<file path="src/rtl/seg_pkg.sv">
// Shared definitions for the BCD seven-segment encoder: active-low digit
// patterns (bit order gfedcba), conversion FSM states and the double-dabble step.
package seg_pkg;

   localparam logic [6:0] SEG_0     = 7'b1000000;
   localparam logic [6:0] SEG_1     = 7'b1111001;
   localparam logic [6:0] SEG_2     = 7'b0100100;
   localparam logic [6:0] SEG_3     = 7'b0110000;
   localparam logic [6:0] SEG_4     = 7'b0011001;
   localparam logic [6:0] SEG_5     = 7'b0010010;
   localparam logic [6:0] SEG_6     = 7'b0000010;
   localparam logic [6:0] SEG_7     = 7'b1111000;
   localparam logic [6:0] SEG_8     = 7'b0000000;
   localparam logic [6:0] SEG_9     = 7'b0010000;
   localparam logic [6:0] SEG_DASH  = 7'b0111111;
   localparam logic [6:0] SEG_BLANK = 7'b1111111;

   localparam int ITERATIONS = 8;

   typedef enum logic [1:0] {
      IDLE  = 2'd0,
      SHIFT = 2'd1,
      LATCH = 2'd2
   } state_t;

   // Add 3 to every BCD nibble that is 5 or more, ahead of the left shift.
   function automatic logic [11:0] bcd_adjust(input logic [11:0] bcd);
      logic [11:0] adj;
      adj = bcd;
      for (int n = 0; n < 3; n++) begin
         if (bcd[n*4 +: 4] >= 4'd5) adj[n*4 +: 4] = bcd[n*4 +: 4] + 4'd3;
      end
      return adj;
   endfunction

endpackage

</file>
<file path="src/rtl/seg_encode.sv">
// Combinational BCD nibble to active-low seven-segment lookup (gfedcba).
module seg_encode
   import seg_pkg::*;
(
   input  logic [3:0] digit,
   output logic [6:0] seg
);

   // NOTE: every path through a combinational case assigns seg (default
   // branch included), so no latch is inferred.
   always_comb begin
      seg = SEG_BLANK;
      case (digit)
         4'd0:    seg = SEG_0;
         4'd1:    seg = SEG_1;
         4'd2:    seg = SEG_2;
         4'd3:    seg = SEG_3;
         4'd4:    seg = SEG_4;
         4'd5:    seg = SEG_5;
         4'd6:    seg = SEG_6;
         4'd7:    seg = SEG_7;
         4'd8:    seg = SEG_8;
         4'd9:    seg = SEG_9;
         default: seg = SEG_BLANK;
      endcase
   end

endmodule

</file>
<file path="src/rtl/seg_bcd_encoder.sv">
// Accepts an 8-bit value, converts it to two BCD digits with a shift-add-3
// engine, drives two active-low seven-segment digits and the refresh clock.
module seg_bcd_encoder
   import seg_pkg::*;
#(
   parameter int REFRESH_DIV   = 50000,
   parameter bit BLANK_LEADING = 1'b1
) (
   input  logic       clock,
   input  logic       reset_n,
   input  logic [7:0] value,
   input  logic [1:0] dp_in,
   input  logic       value_valid,
   output logic       value_ready,
   output logic       a0,
   output logic       b0,
   output logic       c0,
   output logic       d0,
   output logic       e0,
   output logic       f0,
   output logic       g0,
   output logic       dp0,
   output logic       a1,
   output logic       b1,
   output logic       c1,
   output logic       d1,
   output logic       e1,
   output logic       f1,
   output logic       g1,
   output logic       dp1,
   output logic       ovf,
   output logic       clock_7s
);

   localparam int PW = (REFRESH_DIV > 1) ? $clog2(REFRESH_DIV) : 1;
   localparam logic [PW-1:0] PRE_LAST = PW'(REFRESH_DIV - 1);

   state_t      state;
   state_t      state_next;
   logic [3:0]  iter;
   logic [7:0]  sr;
   logic [11:0] bcd;
   logic [1:0]  dp_cap;
   logic        load;
   logic        step;
   logic        latch_en;
   logic        last_iter;
   logic [6:0]  units_seg;
   logic [6:0]  tens_seg;
   logic [6:0]  seg0;
   logic [6:0]  seg1;
   logic [PW-1:0] pre;

   assign last_iter = (iter == 4'(ITERATIONS - 1));

   // NOTE: state and data registers use non-blocking assignments so every
   // flop samples pre-edge values regardless of statement order.
   always_ff @(posedge clock or negedge reset_n) begin
      if (!reset_n) begin
         state       <= IDLE;
         value_ready <= 1'b1;
      end else begin
         state       <= state_next;
         value_ready <= (state_next == IDLE);
      end
   end

   always_comb begin
      state_next = state;
      load       = 1'b0;
      step       = 1'b0;
      latch_en   = 1'b0;
      case (state)
         IDLE: begin
            if (value_valid) begin
               load       = 1'b1;
               state_next = SHIFT;
            end
         end
         SHIFT: begin
            step = 1'b1;
            if (last_iter) state_next = LATCH;
         end
         LATCH: begin
            latch_en   = 1'b1;
            state_next = IDLE;
         end
         default: state_next = IDLE;
      endcase
   end

   // NOTE: conversion registers are reset too, so a reset mid-conversion
   // leaves no partial result behind.
   always_ff @(posedge clock or negedge reset_n) begin
      if (!reset_n) begin
         sr     <= '0;
         bcd    <= '0;
         iter   <= '0;
         dp_cap <= '0;
      end else if (load) begin
         sr     <= value;
         dp_cap <= dp_in;
         bcd    <= '0;
         iter   <= '0;
      end else if (step) begin
         {bcd, sr} <= {bcd_adjust(bcd), sr} << 1;
         iter      <= iter + 4'd1;
      end
   end

   seg_encode u_units (
      .digit (bcd[3:0]),
      .seg   (units_seg)
   );

   seg_encode u_tens (
      .digit (bcd[7:4]),
      .seg   (tens_seg)
   );

   // Displayed digits only change on LATCH; a non-zero hundreds nibble means >99.
   always_ff @(posedge clock or negedge reset_n) begin
      if (!reset_n) begin
         seg0 <= SEG_BLANK;
         seg1 <= SEG_BLANK;
         dp0  <= 1'b1;
         dp1  <= 1'b1;
         ovf  <= 1'b0;
      end else if (latch_en) begin
         dp0 <= ~dp_cap[0];
         dp1 <= ~dp_cap[1];
         if (bcd[11:8] != 4'd0) begin
            ovf  <= 1'b1;
            seg0 <= SEG_DASH;
            seg1 <= SEG_DASH;
         end else begin
            ovf  <= 1'b0;
            seg0 <= units_seg;
            seg1 <= (BLANK_LEADING && bcd[7:4] == 4'd0) ? SEG_BLANK : tens_seg;
         end
      end
   end

   assign {g0, f0, e0, d0, c0, b0, a0} = seg0;
   assign {g1, f1, e1, d1, c1, b1, a1} = seg1;

   always_ff @(posedge clock or negedge reset_n) begin
      if (!reset_n) begin
         pre      <= '0;
         clock_7s <= 1'b0;
      end else if (pre == PRE_LAST) begin
         pre      <= '0;
         clock_7s <= ~clock_7s;
      end else begin
         pre <= pre + 1'b1;
      end
   end

endmodule

</file>
<file path="config.mk">
export PLATFORM = ihp-sg13g2
export DESIGN_NAME = seg_bcd_encoder
export DESIGN_NICKNAME = d
export VERILOG_FILES = /design/src/rtl/seg_pkg.sv /design/src/rtl/seg_encode.sv /design/src/rtl/seg_bcd_encoder.sv
export SDC_FILE = /design/constraint.sdc
export NUM_CORES = 1
export LEC_CHECK = 0
export ABC_AREA = 1
export BUFFER_PORTS_ARGS = -buffer_cell sg13g2_buf_2
export CORE_ASPECT_RATIO = 0.5
export CORE_MARGIN = 24
export CORE_UTILIZATION = 40
export CTS_CLUSTER_SIZE = 8
export DETAILED_ROUTE_END_ITERATION = 8
export SYNTH_ARGS = -nofsm -noshare
export SYNTH_HDL_FRONTEND = slang
export SYNTH_HIERARCHICAL = 1
export SYNTH_SLANG_ARGS = --single-unit
</file>
<file path="constraint.sdc">
create_clock -name clock -period 2.9 [get_ports clock]
set_input_delay 0.145 -clock clock [delete_from_list [all_inputs] [get_ports clock]]
set_output_delay 0.145 -clock clock [all_outputs]
set_load 0.02 [all_outputs]
</file>
==> flow_summary.ini, run 1 <==
[placed_design]
globalplace.congestion = 0.469
port_buffers = 31
dp_hpwl_microns = 6110

[run]
cap_violations = 0

[synthesis]
ys_warn_count = 5
syn_inst = 347
syn_avg_cell_area_sq_um = 15.7
synth_largest_area_cell = dfrbpq_1
synthTopCellsByArea = dfrbpq_1 57%, nand2_1 7.6%, o21ai_1 6.5%
ys_ff_latch = 63
synth_top_area_share_pct = 56.7
synth.distinct_cells = 29
ys.flop_type = dfrbpq_1
syn_nets = 360
syn_area_sq_um = 5440
yosysSeqAreaShare_pct = 56.7

[min_path]
min_to = sr[2]
hold_class = input pin to flip-flop
worstHoldStart = value[2]
whs_path_depth = 3

[clocking]
path_clk_slew_ns = 0.03
cts_setup_buffers = 0
cts_tree = done
cts_buffers = 17
h-tree-depth = 4
clock_path_buffers = 2
insertion_delay_ns = 0.29
root_buffer = buf_8
cts_resized = 0
cts_hold_buf = 0
clkSinkCount = 63

[critical_path]
reg2reg_depth = 9
critPathCaptureType = flip-flop
rr_startpoint = pre[0]
worstSetupPathType = flip-flop to flip-flop
slowest_stage = nand4_1
max_stage_delay_ns = 0.26
crit_required_ns = 3.07
r2r_slack_ns = 1.29
regToRegEndpoint = pre[15]
cp_cell_sequence = nand2_2 -> nor3_2 -> nand4_1 -> nor3_2 -> nand3_1 -> nor3_2 -> nand2_2 -> nand2b_2 -> nor2b_2
arrival_ns = 1.78
critPathMostFrequentCell = nor3_2
path_max_fanout = 5
critPathLaunchType = flip-flop

[layout]
ff_latch_area_sq_um = 3090
drive_above_1_share_pct = 16.4
fin_nets = 422
multi_input_area_sq_um = 1950
area_growth_pct = 20.6
n_antenna_cell = 0
layout_common_cells = 63 x dfrbpq_1, 62 x inv_1, 57 x nand2_1, 39 x o21ai_1, 31 x buf_2
fillers = 724
final_common_cell = dfrbpq_1

[detailed_routing]
drt-vias-per-instance = 5.61
dr.pass1.iters = 5
drt_iter0_drc = 86
route.detailed.drc = 0
wire_per_inst_microns = 19.6
vias = 2290
wirelength_microns = 8000
ant_nets = 0

[global_routing]
antenna_found_initial = 0
grt_first_pass_wirelength_microns = 13400
grt_max_degree = 17
gr-total-overflow = 0
grt_pass1_vias = 2383
grt_usage_pct = 4.18

[floorplanning]
initial_utilization_pct = 41.6
fp.dieArea_sq_um = 27800
tapCellCount = 0
die_y_microns = 130
num_rows = 21
core_sq_um = 13100
die_w_microns = 213
ios = 32

[power]
p_leak_uw = 0.453
power.density_nw_per_um2 = 525
peakVddDrop_mv = 7.56
power_uw = 3440

[timing]
relSlewSlack_pct = 89.8
fin_crit_ns = 1.61
rsz0062_at_grt = no
tightest_slew_ns = 0.256
drv_fanout = 1
maxSlewViolCount = 0
fin_tns_setup_ns = 0
finalClockSkew_ns = 0.00419
setup_violations = 0
holdWs_ns = 0.0289
hold_viol_final = 0
fin_crit_sh_pct = 55.7
clock.fmax_mhz = 619

[run_status]
violations = max-fanout violations
outcome = complete, but fails checks
how the worst max path moves through the flow:
stage          startpoint       to  cells past startpoint
6_report           pre[0]  pre[15]                      9
5_1_grt            pre[0]  pre[15]                      9
4_1_cts            pre[0]  pre[15]                      9
3_5_place_dp       pre[0]  pre[15]                      9
3_3_place_gp       pre[0]  pre[15]                      9
2_1_floorplan      pre[0]  pre[15]                      9
worst max-delay path, delay by kind of cell, from the launching register on:
family	cells	cell delay [ns]
flip-flops	1	0.20
AND/OR/NAND/NOR	9	1.30
per-stage QoR:
step	cell area, sq um	utilization [%]	worst slack [ns]	instances
after floorplan	5440	-	1.49	347
after global placement	5810	44.5	1.37	390
after detailed placement	5810	44.5	1.30	390
after CTS	6560	50.2	1.29	408
after global routing	6560	50.2	1.06	408
final	6560	50.2	1.29	408
Yosys cell counts (all sizes together), types with 2 or more instances:
master,number
and2,2
buf,6
a22oi,13
nand3,13
inv,65
xor2,5
nand3b,2
nand2,64
nor3,8
nor2,28
nand2b,3
a21oi,19
nor2b,6
xnor2,4
dfrbpq,63
a21o,2
mux2,2
o21ai,39
cell type report:
class                           count  area share (%)
Timing Repair Buffer               49            6.27
Multi-Input combinational cell    213            29.7
Inverter                           65            5.56
Clock inverter                      1          0.0829
Sequential cell                    63            47.0
Clock buffer                       17            11.4
metal layers:
layer / track usage [%] / up-vias / wire length [microns]
Metal2: 9.93 / 989 / 4320
Metal5: 0 / - / 0
Metal1: - / 1279 / -
Metal4: 0 / 0 / 59
Metal3: 7.06 / 22 / 3620
state kept, by name (all words and copies together) (netlist names), 2 cells and up:
name,cells
dp_cap,2
seg1,7
pre,16
sr,8
state,2
bcd,12
seg0,7
iter,4
logic make-up (layout without fill, tap and decap cells):
logic type	count (synthesis)	after routing	share of synthesized area, %
xor+xnor	9	9	2.40
flops	63	63	56.7
simple gates	129	129	19.9
compound gates	73	73	12.8
mux	2	2	0.667
buf+inv	71	132	7.50
power by group:
group / switching, uW / internal [uW] / total, uW
sequential: 113 / 1520 / 1630
combinational: 416 / 276 / 692
clock: 295 / 824 / 1120
total: 823 / 2620 / 3440
Power figures use the tool's default switching activity.
==> run 2, diff against run 1 <==
==> constraint.sdc (replaced) <==
create_clock -name clock -period 1.67 [get_ports clock]
set_input_delay 0.0835 -clock clock [delete_from_list [all_inputs] [get_ports clock]]
set_output_delay 0.0835 -clock clock [all_outputs]
set_load 0.02 [all_outputs]
==> run 2 against run 1 <==
  * The flow still finishes with violations (max-fanout violations)
  * Flip-flop and latch count unchanged
  * Global-route usage up 0.13 points
  * Via count up 1.2%
  * Non-clock buffer count up 16
  * Hold slack better by 0.16 ns
  * Clock skew up 0.0019 ns
  * Largest cell class unchanged
==> flow_summary.ini, run 2 (synthesis results as in run 1) <==
[run_status]
outcome = complete, but fails checks
violations = max-fanout violations

[min_path]
worstHoldStart = value_valid
hold_class = input pin to flip-flop
whs_path_depth = 4

[detailed_routing]
ant_nets = 0
drt-vias-per-instance = 5.46
route.detailed.drc = 0
wirelength_microns = 8370
wl_metal2_microns = 4630
wire_per_inst_microns = 19.7
vias = 2317
dr.pass1.iters = 4
metal3_length_microns = 3650
drt_iter0_drc = 85
wl_metal4_microns = 92

[floorplanning]
die_w_microns = 213
core_sq_um = 13100
num_rows = 21
fp.dieArea_sq_um = 27800
die_y_microns = 130
tapCellCount = 0
ios = 32
initial_utilization_pct = 41.6

[timing]
holdWs_ns = 0.189
setup_slack_ns = 0.258
drv_fanout = 1
clock.fmax_mhz = 708
rsz0062_at_grt = no
fin_tns_setup_ns = 0
fin_crit_sh_pct = 84.5
hold_viol_final = 0
relSlewSlack_pct = 84.9
tightest_slew_ns = 0.379
fin_crit_ns = 1.41
finalClockSkew_ns = 0.00612
setup_violations = 0
maxSlewViolCount = 0

[global_routing]
gr-total-overflow = 0
grt_max_degree = 17
antenna_found_initial = 0
grt_first_pass_wirelength_microns = 13900
grt_usage_pct = 4.31
grt_pass1_vias = 2443

[layout]
layout.cells.non_filler = 424
largestRegisters = pre (16), bcd (12), sr (8)
largest_register_ffs = 16
regMostFlops = pre
area_growth_pct = 24.6
drive_above_1_share_pct = 15.8
n_antenna_cell = 0
layout_common_cells = 63 x dfrbpq_1, 62 x inv_1, 57 x nand2_1, 39 x o21ai_1, 31 x buf_2
fin_nets = 438
final_common_cell = dfrbpq_1

[critical_path]
critPathLaunchType = flip-flop
arrival_ns = 1.58
critPathCaptureType = flip-flop
rr_startpoint = pre[0]
reg2reg_depth = 9
path_max_fanout = 5
crit_start = pre[0]
crit_required_ns = 1.84
worstSetupPathType = flip-flop to flip-flop

[power]
power.density_nw_per_um2 = 886
power_uw = 6010
peakVddDrop_mv = 14.1
p_leak_uw = 0.442

[clocking]
path_clk_slew_ns = 0.03
insertion_delay_ns = 0.29
cts_buffers = 17
cts_tree = done
root_buffer = buf_8
clkSinkCount = 63
clock_path_buffers = 2
cts_resized = 0
cts_setup_buffers = 0
h-tree-depth = 4

[placed_design]
dp_worst_setup_slack_ns = 0.260
globalplace.congestion = 0.474
port_buffers = 31
dp_cells = 395
dp_hpwl_microns = 6230

[run]
cap_violations = 0
-- run 2: cell types whose count changed in the layout (fill, tap and decap cells not counted) --
cell and change:
dlygate4sd3_1 +11, buf_1 +5
-- run 2: final timing paths --
path                             to  slack [ns]
max in group asynchronous    bcd[2]        0.83
min in group asynchronous  clock_7s        0.34
min                          bcd[6]        0.19
max                         pre[15]        0.26
max reg2reg                 pre[15]        0.26
min reg2reg                clock_7s        0.27
-- run 2: cell type report --
| class | count | area (sq um) |
|---|---|---|
| fill | 715 | 6290 |
| sequential | 63 | 3090 |
| multi-input combinational | 213 | 1950 |
| clock buffer | 17 | 749 |
| timing repair buffer | 65 | 628 |
| inverter | 65 | 365 |
| clock inverter | 1 | 5.44 |
-- run 2: what timing repair did --
action,4_1_cts,5_1_grt
hold endpoints to repair,11,0
endpoints found under the setup margin,0,0
hold buffers,11,0
-- run 2: per-layer routing --
layer	vias up	share of wire (%)	global-route usage (%)
Metal3	11	44	6.99
Metal5	-	0	0
Metal2	990	55	10.6
Metal1	1316	-	-
Metal4	0	1.1	0
-- run 2: stage by stage --
| step | area, sq um | util (%) |
|---|---|---|
| after global placement | 5850 | 44.7 |
| after detailed placement | 5850 | 44.7 |
| final | 6780 | 51.9 |
| after floorplan | 5440 | - |
| after global routing | 6780 | 51.9 |
| after CTS | 6780 | 51.9 |
-- run 2: report_power, final --
part / total (uW) / internal (uW) / switching [uW]
clock: 1960 / 1430 / 525
combinational: 1220 / 494 / 723
sequential: 2830 / 2640 / 194
total: 6010 / 4560 / 1440
-- run 2: critical path: stages, from the launching register on --
cell	delay, ns
dfrbpq_1	0.21
nand2_2	0.09
nor3_2	0.15
nand4_1	0.18
nor3_2	0.16
nand3_1	0.14
nor3_2	0.16
nand2_2	0.09
nand2b_2	0.04
nor2b_2	0.09
==> run 3, diff against run 2 <==
--- a/config.mk
+++ b/config.mk
@@ -5,7 +5,7 @@
 export SDC_FILE = /design/constraint.sdc
 export NUM_CORES = 1
 export LEC_CHECK = 0
-export ABC_AREA = 1
+export ABC_AREA = 0
 export BUFFER_PORTS_ARGS = -buffer_cell sg13g2_buf_2
 export CORE_ASPECT_RATIO = 0.5
 export CORE_MARGIN = 24
==> constraint.sdc (replaced) <==
create_clock -name clock -period 1.4 [get_ports clock]
set_input_delay 0.07 -clock clock [delete_from_list [all_inputs] [get_ports clock]]
set_output_delay 0.07 -clock clock [all_outputs]
set_load 0.02 [all_outputs]
==> run 3 against run 2 <==
  * The run still ends with max-fanout violations unresolved
  * Register-to-register slack lost 0.06 ns
  * Cell area grew 3.6%
  * Routed wire length rose by 10%
  * Largest cell class unchanged
  * Clock power grew 19%
  * Fmax rose by 18%
  * Synthesized area up 7.3%
  * Sequential power increased by 19%
  * Sequential share of layout area shrank 1.6 points
==> flow_summary.ini, run 3 <==
[run_status]
outcome = complete, but fails checks
violations = max-fanout violations

[detailed_routing]
dr.pass1.iters = 4
drt-vias-per-instance = 5.91
wirelength_microns = 9220
metal3_length_microns = 3960
wire_per_inst_microns = 22.1
route.detailed.drc = 0
wl_metal4_microns = 57
highest_layer = Metal4
drt_iter0_drc = 132
vias = 2472
wl_metal2_microns = 5210
ant_nets = 0

[critical_path]
cp-endpoint = sr[2]
crit_required_ns = 1.57
arrival_ns = 1.37
reg2reg_depth = 5
critPathLaunchType = flip-flop
path_max_fanout = 8
worstSetupPathType = flip-flop to flip-flop
regToRegEndpoint = sr[2]
critPathCaptureType = flip-flop
crit_start = state[0]
r2r_slack_ns = 0.20
rr_startpoint = state[0]

[global_routing]
grt_first_pass_wirelength_microns = 15400
grt_usage_pct = 4.55
grt_pass1_vias = 2606
gr-total-overflow = 0
grt_max_degree = 17
antenna_found_initial = 0

[power]
power.density_nw_per_um2 = 1050
p_leak_uw = 0.461
peakVddDrop_mv = 12.4

[clocking]
cts_tree = done
cts_setup_buffers = 0
clkSinkCount = 63
insertion_delay_ns = 0.29
cts_buffers = 17
cts_resized = 0
h-tree-depth = 4
path_clk_slew_ns = 0.03
clock_path_buffers = 2
root_buffer = buf_8

[synthesis]
ys.flop_type = dfrbpq_1
syn_area_sq_um = 5840
yosysMostFrequentCell = dfrbpq_1
synth_largest_area_cell = dfrbpq_1
syn_inst = 345
synthTopCellsByArea = dfrbpq_1 53%, o21ai_1 6.2%, mux2_1 5.9%
yosysSeqAreaShare_pct = 52.8
synth.distinct_cells = 34
synth_top_area_share_pct = 52.8
syn_avg_cell_area_sq_um = 16.9
synthTopCellsByCount = 63 x dfrbpq_1, 40 x o21ai_1, 37 x inv_1
syn_nets = 358
ys_ff_latch = 63
ys_warn_count = 5

[timing]
hold_viol_final = 0
clock.fmax_mhz = 834
rsz0062_at_grt = no
relSlewSlack_pct = 86.2
setup_violations = 0
maxSlewViolCount = 0
finalClockSkew_ns = 0.00227
drv_fanout = 1
fin_crit_sh_pct = 85.7
fin_tns_setup_ns = 0
tightest_slew_ns = 0.346
fin_crit_ns = 1.20

[floorplanning]
ios = 32
initial_utilization_pct = 43.1
core_sq_um = 13600
die_y_microns = 133
die_w_microns = 219
num_rows = 21
fp.dieArea_sq_um = 29200
tapCellCount = 0

[layout]
fin_nets = 432
area_growth_pct = 20.3
layout_common_cells = 63 x dfrbpq_1, 40 x o21ai_1, 38 x inv_1, 35 x nand2_1, 33 x buf_2
n_antenna_cell = 0
drive_above_1_share_pct = 14.1
largestRegisters = pre (16), bcd (12), sr (8)
ff_latch_area_sq_um = 3090
largest_register_ffs = 16
multi_input_area_sq_um = 2410
final_common_cell = dfrbpq_1
layout.cells.non_filler = 418
regMostFlops = pre
fillers = 726

[placed_design]
dp_hpwl_microns = 7090
dp_cells = 396
port_buffers = 31
globalplace.congestion = 0.473

[min_path]
hold_class = input pin to flip-flop

[run]
cap_violations = 0
[run 3: cell types whose count changed in the layout (fill, tap and decap cells not counted), sizes merged, moves of 6 or more]
cell         delta
xnor2           +7
nand2b          +9
buf             +8
nor2            -6
nand2          -29
inv            -28
or2            +13
a21oi           -7
dlygate4sd3     -7
mux2           +17
[run 3: cells by family after synthesis]
group           share of synthesized area (%)
mux                                      5.90
flops                                    52.8
xor+xnor                                 4.23
buf+inv                                  5.97
compound gates                           11.2
simple gates                             19.9
[run 3: area by class of cell]
type	instances	share of cell area (%)
Inverter	37	2.87
Multi-Input combinational cell	234	34.3
Timing Repair Buffer	66	8.19
Clock buffer	17	10.7
Sequential cell	63	43.9
Clock inverter	1	0.0775
[run 3: critical path: stages, from the launching register on]
cell      delay [ns]
dfrbpq_1        0.27
nor2_2          0.08
or2_1           0.18
inv_1           0.12
buf_1           0.22
mux2_1          0.20
[run 3: per-stage QoR]
step	total power [uW]	area [sq um]	setup slack (ns)	hold WS (ns)	util, %
finish	7360	7020	0.200	0.0592	51.8
global route	7730	7020	0.0949	0.0394	51.8
CTS	7410	7020	0.198	0.0478	51.8
detailed placement	5050	6200	0.197	0.265	45.7
global placement	4980	6200	0.253	0.262	45.7
floorplan	4620	5840	0.401	0.167	-
[run 3: timing repair]
action                                 CTS  global route
endpoints found under the hold margin    4             0
setup endpoints to repair                0             0
hold buffers                             4             0
[run 3: metal layers]
| metal | GRT usage, % | vias up |
|---|---|---|
| Metal1 | - | 1349 |
| Metal2 | 11.1 | 1101 |
| Metal3 | 7.50 | 22 |
| Metal4 | 0 | 0 |
| Metal5 | 0 | - |
[run 3: worst min-delay path by stage]
stage                     startpoint        end  slack, ns  cells after the start
after CTS                   value[5]      sr[5]       0.05                      3
after floorplan              reset_n     bcd[0]       0.17                      0
after global routing        value[1]      sr[1]       0.04                      3
final                       value[7]      sr[7]       0.06                      3
after global placement      dp_in[0]  dp_cap[0]       0.26                      2
after detailed placement    value[0]      sr[0]       0.26                      3
[run 3: power breakdown]
part	internal, uW	switching, uW	total [uW]
sequential	3120	253	3370
combinational	785	879	1660
clock	1710	622	2330
